--- src/rtl/alu_pkg.sv ---
// Shared types for the pipelined ALU: opcodes, flag bundle, control states.
// Latency: n/a (types and helpers only).
// Backpressure: n/a.
package alu_pkg;

    typedef enum logic [3:0] {
        OP_ADD   = 4'd0,
        OP_SUB   = 4'd1,
        OP_AND   = 4'd2,
        OP_OR    = 4'd3,
        OP_XOR   = 4'd4,
        OP_SLL   = 4'd5,
        OP_SRL   = 4'd6,
        OP_SRA   = 4'd7,
        OP_SLT   = 4'd8,
        OP_SLTU  = 4'd9,
        OP_MULLO = 4'd10,
        OP_MULHI = 4'd11
    } alu_op_t;

    // Bit order matches the flags output: {illegal, ovf, carry, zero}.
    typedef struct packed {
        logic illegal;
        logic ovf;
        logic carry;
        logic zero;
    } alu_flags_t;

    typedef enum logic [1:0] {
        IDLE = 2'd0,
        BUSY = 2'd1,
        HOLD = 2'd2
    } alu_state_t;

    function automatic logic is_mul(alu_op_t op);
        return (op == OP_MULLO) || (op == OP_MULHI);
    endfunction

endpackage

--- src/rtl/alu_mul_seq.sv ---
// Iterative unsigned shift-add multiplier, one partial product per cycle.
// Latency: DATA_WIDTH cycles of accumulation after start, then done is high.
// Backpressure: none; caller only pulses start while busy is low.
module alu_mul_seq #(
    parameter int DATA_WIDTH = 32
) (
    input  logic                    clk,
    input  logic                    rst_n,
    input  logic                    start,
    input  logic [DATA_WIDTH-1:0]   a,
    input  logic [DATA_WIDTH-1:0]   b,
    output logic                    busy,
    output logic                    done,
    output logic [2*DATA_WIDTH-1:0] p
);

    localparam int CW = $clog2(DATA_WIDTH + 1);

    logic [CW-1:0]           cnt_q;
    logic                    busy_q;
    logic [2*DATA_WIDTH-1:0] acc_q;
    logic [2*DATA_WIDTH-1:0] mcand_q;
    logic [DATA_WIDTH-1:0]   mplier_q;

    // Load operands on start, then add the shifted multiplicand for each set multiplier bit.
    always_ff @(posedge clk or negedge rst_n) begin
        if (!rst_n) begin
            cnt_q    <= '0;
            busy_q   <= 1'b0;
            acc_q    <= '0;
            mcand_q  <= '0;
            mplier_q <= '0;
        end else if (start) begin
            cnt_q    <= CW'(DATA_WIDTH);
            busy_q   <= 1'b1;
            acc_q    <= '0;
            mcand_q  <= {{DATA_WIDTH{1'b0}}, a};
            mplier_q <= b;
        end else if (busy_q) begin
            if (cnt_q != '0) begin
                if (mplier_q[0]) begin
                    acc_q <= acc_q + mcand_q;
                end
                mcand_q  <= mcand_q << 1;
                mplier_q <= mplier_q >> 1;
                cnt_q    <= cnt_q - CW'(1);
            end else begin
                // The consumer samples p on this edge; drop busy behind it.
                busy_q <= 1'b0;
            end
        end
    end

    assign busy = busy_q;
    assign done = busy_q && (cnt_q == '0);
    assign p    = acc_q;

endmodule

--- src/rtl/alu_pipe.sv ---
// Registered valid/ready ALU with flags; multiply via iterative shift-add unit.
// Latency: 1 cycle for single-cycle/illegal ops, DATA_WIDTH+1 cycles for MULLO/MULHI.
// Backpressure: result held while out_ready is low; in_ready drops while busy or holding a blocked result.
module alu_pipe #(
    parameter int DATA_WIDTH = 32,
    parameter bit MUL_EN     = 1'b1
) (
    input  logic                  clk,
    input  logic                  rst_n,
    input  logic                  in_valid,
    output logic                  in_ready,
    input  logic [3:0]            op,
    input  logic [DATA_WIDTH-1:0] a,
    input  logic [DATA_WIDTH-1:0] b,
    output logic                  out_valid,
    input  logic                  out_ready,
    output logic [DATA_WIDTH-1:0] r,
    output logic [3:0]            flags
);

    import alu_pkg::*;

    localparam int W   = DATA_WIDTH;
    localparam int SHW = $clog2(DATA_WIDTH);

    alu_state_t            state_q, state_d;
    alu_op_t               op_e;
    logic                  op_mul;
    logic                  accept;
    logic                  mul_start;
    logic                  mul_busy, mul_done, mul_fin;
    logic [2*W-1:0]        mul_p;
    logic                  mul_hi_q;
    logic [W-1:0]          mul_res;
    alu_flags_t            mul_fl;
    logic [SHW-1:0]        shamt;
    logic [W:0]            sum, diff;
    logic [W-1:0]          alu_res;
    alu_flags_t            alu_fl;
    logic [W-1:0]          r_q;
    alu_flags_t            flags_q;

    assign op_e   = alu_op_t'(op);
    assign op_mul = (MUL_EN != 1'b0) && is_mul(op_e);
    assign shamt  = b[SHW-1:0];
    assign sum    = {1'b0, a} + {1'b0, b};
    assign diff   = {1'b0, a} - {1'b0, b};

    // Single-cycle datapath; anything not handled here (including MUL ops) reports illegal.
    always_comb begin
        alu_res = '0;
        alu_fl  = '0;
        case (op_e)
            OP_ADD: begin
                alu_res      = sum[W-1:0];
                alu_fl.carry = sum[W];
                alu_fl.ovf   = (a[W-1] == b[W-1]) && (sum[W-1] != a[W-1]);
            end
            OP_SUB: begin
                alu_res      = diff[W-1:0];
                alu_fl.carry = diff[W];
                alu_fl.ovf   = (a[W-1] != b[W-1]) && (diff[W-1] != a[W-1]);
            end
            OP_AND:  alu_res = a & b;
            OP_OR:   alu_res = a | b;
            OP_XOR:  alu_res = a ^ b;
            OP_SLL:  alu_res = a << shamt;
            OP_SRL:  alu_res = a >> shamt;
            OP_SRA:  alu_res = $signed(a) >>> shamt;
            OP_SLT:  alu_res = {{(W-1){1'b0}}, ($signed(a) < $signed(b))};
            OP_SLTU: alu_res = {{(W-1){1'b0}}, (a < b)};
            default: alu_fl.illegal = 1'b1;
        endcase
        alu_fl.zero = (alu_res == '0);
    end

    generate
        if (MUL_EN) begin : g_mul
            alu_mul_seq #(
                .DATA_WIDTH (W)
            ) u_mul (
                .clk   (clk),
                .rst_n (rst_n),
                .start (mul_start),
                .a     (a),
                .b     (b),
                .busy  (mul_busy),
                .done  (mul_done),
                .p     (mul_p)
            );
        end else begin : g_no_mul
            assign mul_busy = 1'b0;
            assign mul_done = 1'b0;
            assign mul_p    = '0;
        end
    endgenerate

    assign mul_fin = mul_busy && mul_done;

    // Select the requested half of the product and derive its flags.
    always_comb begin
        mul_res     = mul_hi_q ? mul_p[2*W-1:W] : mul_p[W-1:0];
        mul_fl      = '0;
        mul_fl.zero = (mul_res == '0);
    end

    // Handshake and next-state logic; a held result may be replaced on the edge it is consumed.
    always_comb begin
        in_ready  = (state_q == IDLE) || ((state_q == HOLD) && out_ready);
        accept    = in_valid && in_ready;
        mul_start = accept && op_mul;
        state_d   = state_q;
        case (state_q)
            IDLE: begin
                if (accept) begin
                    state_d = op_mul ? BUSY : HOLD;
                end
            end
            BUSY: begin
                if (mul_fin) begin
                    state_d = HOLD;
                end
            end
            HOLD: begin
                if (out_ready) begin
                    state_d = accept ? (op_mul ? BUSY : HOLD) : IDLE;
                end
            end
            default: state_d = IDLE;
        endcase
    end

    // State register; reset aborts any multiply in flight.
    always_ff @(posedge clk or negedge rst_n) begin
        if (!rst_n) begin
            state_q <= IDLE;
        end else begin
            state_q <= state_d;
        end
    end

    // Result register: loaded at accept for single-cycle ops, at multiply completion otherwise.
    always_ff @(posedge clk or negedge rst_n) begin
        if (!rst_n) begin
            r_q      <= '0;
            flags_q  <= '0;
            mul_hi_q <= 1'b0;
        end else if (accept && !op_mul) begin
            r_q     <= alu_res;
            flags_q <= alu_fl;
        end else if (accept) begin
            mul_hi_q <= (op_e == OP_MULHI);
        end else if ((state_q == BUSY) && mul_fin) begin
            r_q     <= mul_res;
            flags_q <= mul_fl;
        end
    end

    assign out_valid = (state_q == HOLD);
    assign r         = r_q;
    assign flags     = flags_q;

endmodule

--- config.mk ---
export PLATFORM = asap7
export DESIGN_NAME = alu_pipe
export DESIGN_NICKNAME = d
export VERILOG_FILES = /design/src/rtl/alu_pkg.sv /design/src/rtl/alu_mul_seq.sv /design/src/rtl/alu_pipe.sv
export SDC_FILE = /design/constraint.sdc
export NUM_CORES = 1
export LEC_CHECK = 0
export BUFFER_PORTS_ARGS = -buffer_cell BUFx4_ASAP7_75t_R
export CAP_MARGIN = 20
export CELL_PAD_IN_SITES_DETAIL_PLACEMENT = 0
export CELL_PAD_IN_SITES_GLOBAL_PLACEMENT = 1
export CORE_MARGIN = 1.2
export CORE_UTILIZATION = 45
export CORNER = TC
export CTS_BUF_LIST = BUFx8_ASAP7_75t_R
export CTS_CLUSTER_DIAMETER = 30
export CTS_CLUSTER_SIZE = 40
export DETAILED_ROUTE_END_ITERATION = 12
export GPL_TIMING_DRIVEN = 0
export HOLD_SLACK_MARGIN = 15.0
export PLACE_DENSITY = 0.91
export SLEW_MARGIN = 20
export SYNTH_ARGS = -nofsm -noshare
export SYNTH_HDL_FRONTEND = slang
export SYNTH_SLANG_ARGS = --single-unit
--- constraint.sdc ---
# times in ps, capacitances in fF
create_clock -name clk -period 520 [get_ports clk]
set_clock_uncertainty 20 [all_clocks]
set_input_delay 26 -clock clk [delete_from_list [all_inputs] [get_ports clk]]
set_output_delay 26 -clock clk [all_outputs]
set_load 3 [all_outputs]
---- Word level (Yosys, flattened, before mapping) ----
Cells that the tools add are included.
word-level totals
  bits in registers ....................... 206
  bits of input ports ..................... 72
  output and inout bits ................... 38
operators by class
  add/subtract/negate cells ............... 4
  magnitude comparators ................... 2
  equal/unequal tests ..................... 21
  shift-type cells ........................ 3
  mux-type cells .......................... 32
  bitwise operators ....................... 4
  reduce and logical (&&, ||, !) cells .... 28
operator list
  kind                  count
  $mux W64              7
  $pmux W32 S10         1
  $mux W32              7
  $add A64 B64 Y64      1
  $logic_not A32 Y1     2
  $lt A32 B32 Y1        2
  $add A32 B32 Y33      1
  $sub A32 B32 Y33      1
  $and A32 B32 Y32      1
  $or A32 B32 Y32       1
  $shl A32 B5 Y32       1
  $shr A32 B5 Y32       1
  $sshr A32 B5 Y32      1
  $xor A32 B32 Y32      1
  $mux W6               3
  $eq A4 B3 Y1 const B  4
  $eq A4 B4 Y1 const B  4
  $mux W4               3
  $mux W2               5
  $reduce_or A10 Y1     1
  $logic_and A1 B1 Y1   9
  $eq A4 B2 Y1 const B  2
  $reduce_bool A2 Y1    4
  $logic_not A6 Y1      1
  other kinds (19)      30

---- Longest topological paths before layout ----
Gate-level depths: netlist of the first run.
  word-level depth ........................ 7
  gate-level depth with buffers ........... 17
  mapped depth without buffers ............ 15

---- Hierarchy ----
A second synthesis of the first run with hierarchy kept.
second synthesis, totals
  cell total of the unflattened synthesis .. 3597
  area, all modules ....................... 423.651 um^2
by module, submodules not included
  module       times used  cells an instance  area each (um^2)
  alu_mul_seq  1           1742               220.697
  alu_pipe     1           1855               202.954

---- Least setup slack after synthesis of the first run ----
No wires, ideal clock.
  path kind ............................... input port to flip-flop
  from .................................... input port b[0]
  to ...................................... register flags_q (netlist bit flags[0])
  library setup time ...................... 20.6 ps
  arrival ................................. 520.3 ps
  data required time ...................... 479.4 ps
  setup slack ............................. -40.9 ps
  cell stages on the path ................. 17
  buffers on the path ..................... 2
  cells stage by stage .................... BUFx12f BUFx3 NAND2x1 INVx1 FAx1 INVx1 MAJx2 OA211x2 OA211x2 OA21x2 AO221x1 AOI21x1 AND5x1 AND5x1 AND4x1 AND5x1 AO221x2
on the way
  word-level cells in the longest chain between the ends .. 4
  elaborated cells between the ends (all ways) .. 13
ends and longest elaborated chain
  element                                         RTL line         source
  start: declaration                              alu_pipe.sv:14   input logic [DATA_WIDTH-1:0] b,
  $sub A32 B32 Y33, or another cell as far along  alu_pipe.sv:47   assign diff = {1'b0, a} - {1'b0, b};
  $pmux W32 S10 (*)                               alu_pipe.sv:53   case (op_e)
  $logic_not A32 Y1 (*)                           alu_pipe.sv:74   alu_fl.zero = (alu_res == '0);
  $mux W4 (*)                                     alu_pipe.sv:148  end else if (accept && !op_mul) begin
  end signal: assignment                          alu_pipe.sv:150  flags_q <= alu_fl;
  end signal: assignment                          alu_pipe.sv:155  flags_q <= mul_fl;
  end: declaration                                alu_pipe.sv:41   alu_flags_t flags_q;
Every way passes the cells marked *; elsewhere a longest branch is shown, timed or not.
A chain may end at the register's enable or synchronous reset.

---- Worst setup path after layout of the first run ----
  from .................................... register g_mul.u_mul.mcand_q[0]
  to ...................................... register g_mul.u_mul.acc_q[52] (netlist: g_mul.u_mul.p[52])
on the way
  word-level cells in the longest chain between the ends .. 5
ends and longest elaborated chain
  element                   RTL line           source
  start: declaration        alu_mul_seq.sv:22  logic [2*DATA_WIDTH-1:0] mcand_q;
  start signal: assignment  alu_mul_seq.sv:37  mcand_q <= {{DATA_WIDTH{1'b0}}, a};
  start signal: assignment  alu_mul_seq.sv:44  mcand_q <= mcand_q << 1;
  $add A64 B64 Y64          alu_mul_seq.sv:42  acc_q <= acc_q + mcand_q;
  $mux W64                  alu_mul_seq.sv:41  if (mplier_q[0]) begin
  $mux W64                  alu_mul_seq.sv:40  if (cnt_q != '0) begin
  $mux W64                  alu_mul_seq.sv:39  end else if (busy_q) begin
  $mux W64                  alu_mul_seq.sv:33  end else if (start) begin
  end signal: assignment    alu_mul_seq.sv:42
  end: declaration          alu_mul_seq.sv:21  logic [2*DATA_WIDTH-1:0] acc_q;
Every way passes these cells. The select of a mux whose other input is x is not followed.

==> out/qor.txt, run 1 <==
WS Path Type: reg -> reg
Area of the die: 0.00101 mm2
Number of global-route vias before repair: 30600
Yosys warns: 1
Area contributors post-synth: DFFASRHQNx1 (20%), OA211x2 (7.0%), NAND2x1 (6.3%)
VDD IR-drop max: 5.19 mV
Post-synthesis async set-or-reset flop share: 100%
Final core occ: 51.2%
Final hold violation count: 0
Cell area after layout: 437 um2
Via count: 35900
Share of the synthesized area in the top cell type: 20.1%
Placed wire-length estimate: 10600 um
IO Count: 110
Worst path most repeated cell: AO21x2
Setup WS post-layout: -21.4 ps
Failing checks: setup timing
CTS H-tree lvls: 1
Status: finished, violations left
Main synth FF type: DFFASRHQNx1
Share of cells above drive strength 1: 49.5%
# DRC: 0
Clock transition at path regs: 43 ps
Reg area: 78.1 um2
Die height: 31.8 um
GPL Wtd Cong: 0.719
Delay-heaviest family, CP: compound AO/OA/AOI/OAI gates
Pre-CTS WS: -73.8 ps
Mapped Cells: 3239
Worst Path Buf+Inv: 0
Die X: 31.8 um
DRT Pass-1 Iters: 4
Final period util: 104%
Root buffer cell: BUFx8
Fin crit period: 541 ps
Sink Count: 206
Placed Cells: 3789
Slowest cell on crit path: DFFASRHQNx1
Total CTS buffers: 9
Antenna Cells: 0
Sequential-to-total area share from yosys stat: 20.1%
DP Area: 414 um2
Fin Hold WS: 16.6 ps
Slew HR: 44.6%
Hold Crit Class: in -> reg
Starting Density: 45.4%
Crit-path max FO: 4
Fill count: 4702
Leak: 326 nW
Crit path DAT: 588 ps
Final slew viol count: 0
RSZ-0062 raised after global routing: yes
IO buf count: 71
Total track usage: 15.3%
Wire per inst: 3.28 um
Largest net degree at the start of global routing: 74
Nets@finish: 3877
Req. time, crit path: 566 ps
Pwr Density: 12300 mW/mm2
CTS Buffer Depth: 3
Avg Cell Area, Syn: 0.120 um2
Multi-input gate area: 276 um2
Post-route non-filler standard cell count: 4072
Core area: 853 um2
Synth area leader: DFFASRHQNx1
Yosys cell types: 53
WL final: 13300 um
Slew @ Worst Pin: 177 ps
DR vias/cell: 8.81
Area growth from synthesis to layout: 12.8%
Crit end category: flop
CTS tree: built
Max-cap violation count: 0
Total gr overflow: 0
Rows: 108
FF+latch count, synth: 206
Antenna viol nets, final: 0
Final setup fails: 15
Initial DRC count: 1085
CP Cell Sequence: NOR2x1 > FAx1 > MAJx2 > OA211x2 > OR4x1 > AO21x2 > AOI211x1 > OA21x2 > AO21x2 > AO211x2 > AO21x2 > XNOR2x2 > NOR3x1 > OA21x2
Startpoint Class: flop
Clock Latency Late Sink: 97 ps
Fmax: 1850 MHz
Post-Syn Area: 388 um2
First-pass GRT wire length: 18800 um
Critical Path Max Stage Delay: 79 ps
## tightest hold or removal path, cell delays in order
cell and delay (ps):
BUFx2 15, BUFx4 24, OA211x2 36, AO32x1 27
BUFx2 18
## worst paths after layout
| path | from | end | slack [ps] | cells after the start |
|---|---|---|---|---|
| worst max register to register | g_mul.u_mul.mcand_q[0] | g_mul.u_mul.p[52] | -21 | 14 |
| worst min register to register | g_mul.u_mul.p[60] | g_mul.u_mul.p[60] | 48 | 1 |
| min in group asynchronous | rst_n | g_mul.u_mul.p[23] | 17 | 7 |
| worst max-delay path | g_mul.u_mul.mcand_q[0] | g_mul.u_mul.p[52] | -21 | 14 |
| worst min-delay path | in_valid | flags[3] | 17 | 5 |
| max in group asynchronous | rst_n | g_mul.u_mul.mcand_q[31] | 388 | 7 |
## sequential cells by signal (all words and copies together) (netlist names)
register              count
g_mul.u_mul.mcand_q      64
r                        32
mul_hi_q                  1
g_mul.u_mul.p            64
g_mul.u_mul.busy          1
flags                     4
state_q                   2
g_mul.u_mul.cnt_q         6
g_mul.u_mul.mplier_q     32
## cell type report
type / count / share of cell area [%]
multi-input combinational: 2490 / 63.2
sequential: 206 / 17.9
timing repair buffer: 347 / 6.72
buffer: 288 / 5.28
inverter: 254 / 2.57
tie: 206 / 2.06
tap: 271 / 1.81
clock buffer: 9 / 0.360
clock inverter: 1 / 0.127
## metrics by stage
step	TNS [ps]	total power, W
final	-109	0.00536
after global routing	-216	0.00552
after CTS	-142	0.00529
after detailed placement	-400	0.00489
after global placement	-351	0.00486
after floorplan	-5.91	0.00438
## where the power goes
group          internal, W  switching (W)
combinational      0.00218        0.00199
sequential        0.000784       0.000192
clock            0.0000656       0.000152
total              0.00303        0.00234
## logic make-up after synthesis
logic type      share of synthesized area, %
compound gates                          35.0
simple gates                            23.6
buf+inv                                 8.62
flops                                   20.1
xor+xnor                                7.86
fa+ha+maj                               4.69
other cells                           0.0113
## cells in the final DEF, fill, tap and decap left out, drive strengths merged, types with 3 or more instances in the layout
master,netlist,routed
NAND2,281,281
OR4,37,37
AO221,33,33
AO31,11,11
MAJ,134,134
INV,254,254
XNOR2,96,96
AO211,11,11
NOR3,5,5
AO22,26,26
OA22,42,42
OA222,10,10
AND3,128,128
DFFASRHQN,206,206
OAI22,26,26
OA21,235,235
TIEHI,1,206
AND4,41,41
FA,3,3
AO21,255,255
AO222,3,3
OAI21,68,68
AOI221,15,15
AND2,228,228
OA211,234,234
OA33,4,4
AOI21,98,98
OA221,7,7
OR2,95,95
AOI22,23,23
OR5,8,8
XOR2,94,94
AND5,16,16
NOR2,56,56
OR3,102,102
AO32,19,19
AOI211,24,24
OA31,10,10
NAND3,12,12
BUF,288,644
## synth_stat cells (24+ instances only)
master,count
AO22x1,26
BUFx2,260
OA22x2,42
OAI21x1,68
AOI21x1,98
OR2x2,95
NOR2x1,54
OR3x1,101
NAND2x1,281
AO21x1,252
AND3x1,127
DFFASRHQNx1,206
OA21x2,235
XOR2x2,94
AND2x2,228
AO221x1,32
INVx1,250
OAI22x1,26
OR4x1,37
AND4x1,41
MAJx2,134
XNOR2x2,95
AOI211x1,24
OA211x2,234
## per-layer routing
| layer | routed length (um) | part of all wire (%) | GRT usage, % |
|---|---|---|---|
| M2 | 4050 | 30 | 32.6 |
| M3 | 6530 | 49 | 32.3 |
| M4 | 2110 | 16 | 5.21 |
| M5 | 621 | 4.7 | 4.04 |
| M6 | 27 | 0.20 | 0.0185 |
| M7 | 17 | 0.13 | 0.171 |
## timing repair
| item | in CTS | in global routing |
|---|---|---|
| setup buffers | 31 | 12 |
| hold endpoints to repair | 291 | 4 |
| setup endpoints to repair | 18 | 19 |
| cloned | 0 | 0 |
| pin swaps | 31 | 29 |
| hold buffers | 226 | 4 |
Power figures use the tool's default switching activity.
==> run 2, diff against run 1 <==
--- a/config.mk
+++ b/config.mk
@@ -18,7 +18,7 @@
 export DETAILED_ROUTE_END_ITERATION = 12
 export GPL_TIMING_DRIVEN = 0
 export HOLD_SLACK_MARGIN = 15.0
-export PLACE_DENSITY = 0.91
+export PLACE_DENSITY_LB_ADDON = 0.1
 export SLEW_MARGIN = 20
 export SYNTH_ARGS = -nofsm -noshare
 export SYNTH_HDL_FRONTEND = slang
==> run 2 against run 1 <==
Effect of this change:
- the run still ends with setup timing unresolved
- sequential cell count is the same
- maximum frequency shrank 3.4%
- non-clock buffer count grew 10
- clock power grew 4%
- combinational power grew 1%
- cell count grew 0.27%
- core utilization grew 0.12 points
- first-iteration DRC count shrank 10%
- count of clock-buffer cells in the layout is the same
- via count grew 1.7%
- design area grew 0.23%
- total power grew 1.2%
- largest cell class unchanged
==> out/qor.txt, run 2 (synthesis results as in run 1) <==
Status: finished, violations left
Failing checks: setup timing
Slowest cell on crit path: DFFASRHQNx1
Area of the die: 0.00101 mm2
CTS Buffer Depth: 3
Placed wire-length estimate: 11700 um
RSZ-0062 raised after global routing: yes
Hold path depth: 6
First-pass GRT wire length: 20200 um
Hold Crit Class: in -> reg
Reg2reg setup slack: -41 ps
Most frequent cells in the layout: BUFx2 (483), NAND2x1 (278), AO21x1 (248), INVx1 (247), OA21x2 (235)
Antenna viol nets, final: 0
CP Cell Sequence: INVx1 > FAx1 > MAJx2 > OA211x2 > OR4x1 > AO21x2 > AOI211x1 > OA21x2 > AO21x2 > AO211x2 > AO21x2 > XNOR2x2 > NOR3x1 > OA21x2
Initial DRC count: 976
Rows: 108
Slew @ Worst Pin: 151 ps
Via count: 36500
Final period util: 108%
Sw Pwr: 0.00239 W
Placed Cells: 3789
Largest net degree at the start of global routing: 56
Share of cells above drive strength 1: 49.7%
Most common cell after layout, fill and taps aside: BUFx2
Crit Reg-Reg Endpoint: g_mul.u_mul.p[52]
DRT Pass-1 Iters: 4
R2r worst-path depth: 14
Worst path most repeated cell: AO21x2
Critical Path Max Stage Delay: 83 ps
# DRC: 0
Post-route non-filler standard cell count: 4083
Crit path DAT: 608 ps
Die X: 31.8 um
Sink Count: 206
Setup TNS: -457 ps
Fin Hold WS: 16.6 ps
IO buf count: 71
Fmax: 1780 MHz
VDD IR-drop max: 4.68 mV
Setup WS post-layout: -40.5 ps
Total track usage: 16.7%
Die height: 31.8 um
Wire per inst: 3.58 um
WL final: 14600 um
Fin crit period: 561 ps
Crit end category: flop
Core area: 853 um2
Total CTS buffers: 9
Clock Latency Late Sink: 97 ps
Final hold violation count: 0
Total gr overflow: 0
Sw Share: 44.1%
Starting Density: 45.4%
Final setup fails: 21
CTS H-tree lvls: 1
Number of global-route vias before repair: 31100
DR vias/cell: 8.94
WS Path Type: reg -> reg
Gate power share: 77.7%
Slew HR: 52.9%
Reg power frac: 18.1%
Fill count: 4730
Pwr Density: 12400 mW/mm2
Antenna Cells: 0
Crit-path max FO: 4
R2R Path Start: g_mul.u_mul.p[1]
GPL Wtd Cong: 0.737
Startpoint Class: flop
Clock transition at path regs: 44 ps
CTS tree: built
Hold EP: g_mul.u_mul.mplier_q[13]
Root buffer cell: BUFx8
Area growth from synthesis to layout: 13.0%
Nets@finish: 3887
Hold Startpoint: b[13]
Max-cap violation count: 0
Final slew viol count: 0
Clock power share: 4.2%
IO Count: 110
Req. time, crit path: 567 ps
Pint: 0.00303 W
Leak: 327 nW
run 2: cell count changes in the layout (fill, tap and decap cells not counted), sizes merged:
cell  delta
INV      +1
BUF     +10
run 2: critical path, delay by kind of cell (launching register included):
family	cells	cell delay [ps]
simple gates	2	62
xor+xnor	1	39
buf+inv	1	25
flops	1	83
compound gates	8	237
fa+ha+maj	2	67
run 2: what timing repair did:
| item | in CTS | in global routing |
|---|---|---|
| setup buffers | 28 | 21 |
| pin swaps | 25 | 36 |
| endpoints found under the hold margin | 214 | 1 |
| hold buffers | 234 | 1 |
| setup endpoints to repair | 20 | 26 |
run 2: power by group through the flow:
stage | sequential (W) | clock (W) | combinational [W]
finish | 0.000981 | 0.000226 | 0.00422
global placement | 0.00100 | 0 | 0.00390
global route | 0.000994 | 0.000238 | 0.00435
detailed placement | 0.00100 | 0 | 0.00394
CTS | 0.000980 | 0.000228 | 0.00413
floorplan | 0.000960 | 0 | 0.00342
run 2: stage by stage:
step                      total power (W)  utilization, %  instance area [um2]  setup WS [ps]
after global placement            0.00491            48.3                  413          -91.8
after detailed placement          0.00494            48.5                  414          -93.1
after global routing              0.00558            51.4                  438          -45.0
after CTS                         0.00534            51.1                  436          -46.1
after floorplan                   0.00438               -                  397          -5.91
final                             0.00543            51.4                  438          -40.5
run 2: layer usage:
layer | wire length [um] | share of wire [%] | global-route usage [%]
M3 | 7370 | 50 | 36.1
M7 | 0 | 0 | 0
M6 | 6 | 0.041 | 0
M2 | 4900 | 33 | 35.6
M5 | 653 | 4.5 | 4.60
M4 | 1700 | 12 | 4.49
run 2: final cells by class:
class	instances	area, um2	area share (%)
plain buffers	288	23.1	5.26
inverters	254	11.2	2.56
multi-input cells	2490	277	63.1
clock inverters	2	0.612	0.140
well taps	271	7.90	1.80
flip-flops and latches	206	78.1	17.8
tie cells	206	9.01	2.06
clock buffers	9	1.57	0.359
repair buffers	357	30.3	6.91
run 2: worst max-delay path by stage:
stage	from	endpoint	slack (ps)	depth (start not counted)
2_1_floorplan	b[0]	flags[0]	-6	17
3_3_place_gp	a[0]	flags[0]	-92	16
3_5_place_dp	a[0]	flags[0]	-93	16
4_1_cts	g_mul.u_mul.p[1]	g_mul.u_mul.p[60]	-46	14
5_1_grt	g_mul.u_mul.p[1]	g_mul.u_mul.p[52]	-45	14
6_report	g_mul.u_mul.p[1]	g_mul.u_mul.p[52]	-41	14
==> run 3, diff against run 2 <==
--- a/config.mk
+++ b/config.mk
@@ -12,13 +12,13 @@
 export CORE_MARGIN = 1.2
 export CORE_UTILIZATION = 45
 export CORNER = TC
-export CTS_BUF_LIST = BUFx8_ASAP7_75t_R
 export CTS_CLUSTER_DIAMETER = 30
 export CTS_CLUSTER_SIZE = 40
 export DETAILED_ROUTE_END_ITERATION = 12
 export GPL_TIMING_DRIVEN = 0
 export HOLD_SLACK_MARGIN = 15.0
 export PLACE_DENSITY_LB_ADDON = 0.1
+export REMOVE_ABC_BUFFERS = 1
 export SLEW_MARGIN = 20
 export SYNTH_ARGS = -nofsm -noshare
 export SYNTH_HDL_FRONTEND = slang
==> run 3 against run 2 <==
Effect of this change:
- the flow still finishes with violations (setup timing)
- critical path depth unchanged
- hold slack worse by 2.0 ps
- non-clock buffer count down 146
- clock power up 24%
- count of clock-buffer cells in the layout unchanged
- wire length down 15%
- register-to-register slack better by 15 ps
- global-route usage down 2.5 points
- cell count down 3.5%
==> out/qor.txt, run 3 (synthesis results as in run 1) <==
Status: finished, violations left
Failing checks: setup timing
CP Cell Sequence: INVx2 > FAx1 > MAJx2 > OA211x2 > OR4x1 > AO21x2 > AOI211x1 > OA21x2 > AO21x2 > AO211x2 > AO21x2 > XNOR2x2 > NOR3x1 > OA21x2
# DRC: 0
Die height: 31.8 um
Die X: 31.8 um
Via count: 34400
Post-route non-filler standard cell count: 3939
RSZ-0062 raised after global routing: yes
Crit path DAT: 588 ps
Placed Cells: 3593
Total gr overflow: 0
WL final: 12400 um
R2r worst-path depth: 14
Area growth from synthesis to layout: 12.7%
Total CTS buffers: 9
Nets@finish: 3743
M4 WL: 1030 um
M3 WL post-DR: 6550 um
CTS H-tree lvls: 1
Most common cell after layout, fill and taps aside: NAND2x1
Fin crit period: 546 ps
Final slew viol count: 0
Hold EP: g_mul.u_mul.mcand_q[12]
IO Count: 110
Crit-path max FO: 4
Largest net degree at the start of global routing: 72
Hold path depth: 5
Most frequent cells in the layout: NAND2x1 (277), BUFx2 (247), AO21x1 (246), INVx1 (241), OA21x2 (235)
Max-cap violation count: 0
Crit end category: flop
Slowest cell on crit path: DFFASRHQNx1
Root buffer cell: BUFx8
Pwr Density: 12500 mW/mm2
First-pass GRT wire length: 17800 um
Critical Path Max Stage Delay: 78 ps
DRT Pass-1 Iters: 4
Placed wire-length estimate: 9550 um
DR vias/cell: 8.73
Area of the die: 0.00101 mm2
Final hold violation count: 0
Antenna viol nets, final: 0
IO buf count: 109
Pre-CTS WS: -246 ps
Sink Count: 206
Rows: 108
Hold Startpoint: a[12]
Leak: 335 nW
Wire per inst: 3.16 um
Final core occ: 51.2%
R2R Path Start: g_mul.u_mul.p[1]
Slew HR: 22.6%
Total track usage: 14.2%
Hold Crit Class: in -> reg
Core area: 853 um2
Wl on M2: 4380 um
Fmax: 1830 MHz
Final total power: 0.00544 W
Number of global-route vias before repair: 29700
CTS tree: built
Starting Density: 45.4%
Worst path most repeated cell: AO21x2
Req. time, crit path: 562 ps
Reg2reg setup slack: -26 ps
Crit Reg-Reg Endpoint: g_mul.u_mul.p[52]
GPL Wtd Cong: 0.658
Setup WS post-layout: -25.6 ps
Antenna Cells: 0
WS Path Type: reg -> reg
Initial DRC count: 903
Final setup fails: 18
Fill count: 4753
Final period util: 105%
Clock transition at path regs: 36 ps
Share of cells above drive strength 1: 48.1%
CTS Buffer Depth: 3
Clock Latency Late Sink: 84 ps
Startpoint Class: flop
Slew @ Worst Pin: 248 ps
VDD IR-drop max: 5.18 mV
==> run 3: cell types whose count changed in the layout (fill, tap and decap cells not counted), sizes merged <==
cell and change:
BUF -146, CKINVDC +2, INV -1, NOR2 +1
==> run 3: area by class of cell <==
type	instances	area, um2	area share [%]
Clock buffer	9	2.45	0.561
Clock inverter	2	0.904	0.207
Inverter	254	11.8	2.71
Multi-Input combinational cell	2491	278	63.5
Sequential cell	206	78.1	17.9
Tap cell	271	7.90	1.81
Tie cell	206	9.01	2.06
Timing Repair Buffer	499	49.0	11.2
Timing Repair inverter	1	0.117	0.0267
==> run 3: repair_timing <==
item	4_1_cts	5_1_grt
hold buffers	248	0
endpoints found under the setup margin	22	23
pin swaps	52	45
endpoints found under the hold margin	217	0
gates cloned	2	2
setup buffers	62	22
==> run 3: critical path: cells and delay by family (launching register included) <==
family / cells / cell delay (ps)
xor+xnor: 1 / 41
buf+inv: 1 / 18
fa+ha+maj: 2 / 63
compound gates: 8 / 235
simple gates: 2 / 65
flops: 1 / 78
==> run 3: power breakdown <==
group | switching, W | internal, W
sequential | 0.000357 | 0.000788
clock | 0.000172 | 0.000108
combinational | 0.00180 | 0.00222
total | 0.00233 | 0.00312
==> run 3: worst max path at each step <==
stage | start | to | slack, ps | depth (start not counted)
after floorplan | g_mul.u_mul.cnt_q[0] | g_mul.u_mul.p[62] | -1327 | 8
after CTS | g_mul.u_mul.mcand_q[0] | g_mul.u_mul.p[52] | -26 | 14
after detailed placement | b[2] | flags[0] | -246 | 13
after global routing | g_mul.u_mul.p[1] | g_mul.u_mul.p[52] | -38 | 14
after global placement | g_mul.u_mul.cnt_q[0] | g_mul.u_mul.p[62] | -1987 | 8
final | g_mul.u_mul.p[1] | g_mul.u_mul.p[52] | -26 | 14
==> run 3: metal layers <==
metal  track usage [%]  share of wire [%]
M2                31.1                 35
M3                31.9                 53
M4                1.74                8.3
M5                3.25                3.7
M6                   0                  0
M7               0.171               0.14
==> run 3: per-stage QoR <==
step | TNS (ps) | cell area, um2 | hold WS, ps
5_1_grt | -470 | 437 | 16.9
2_1_floorplan | -111454 | 374 | -15.2
3_3_place_gp | -166884 | 393 | 37.8
6_report | -245 | 437 | 14.6
3_5_place_dp | -1903 | 405 | 30.3
4_1_cts | -238 | 434 | 15.0
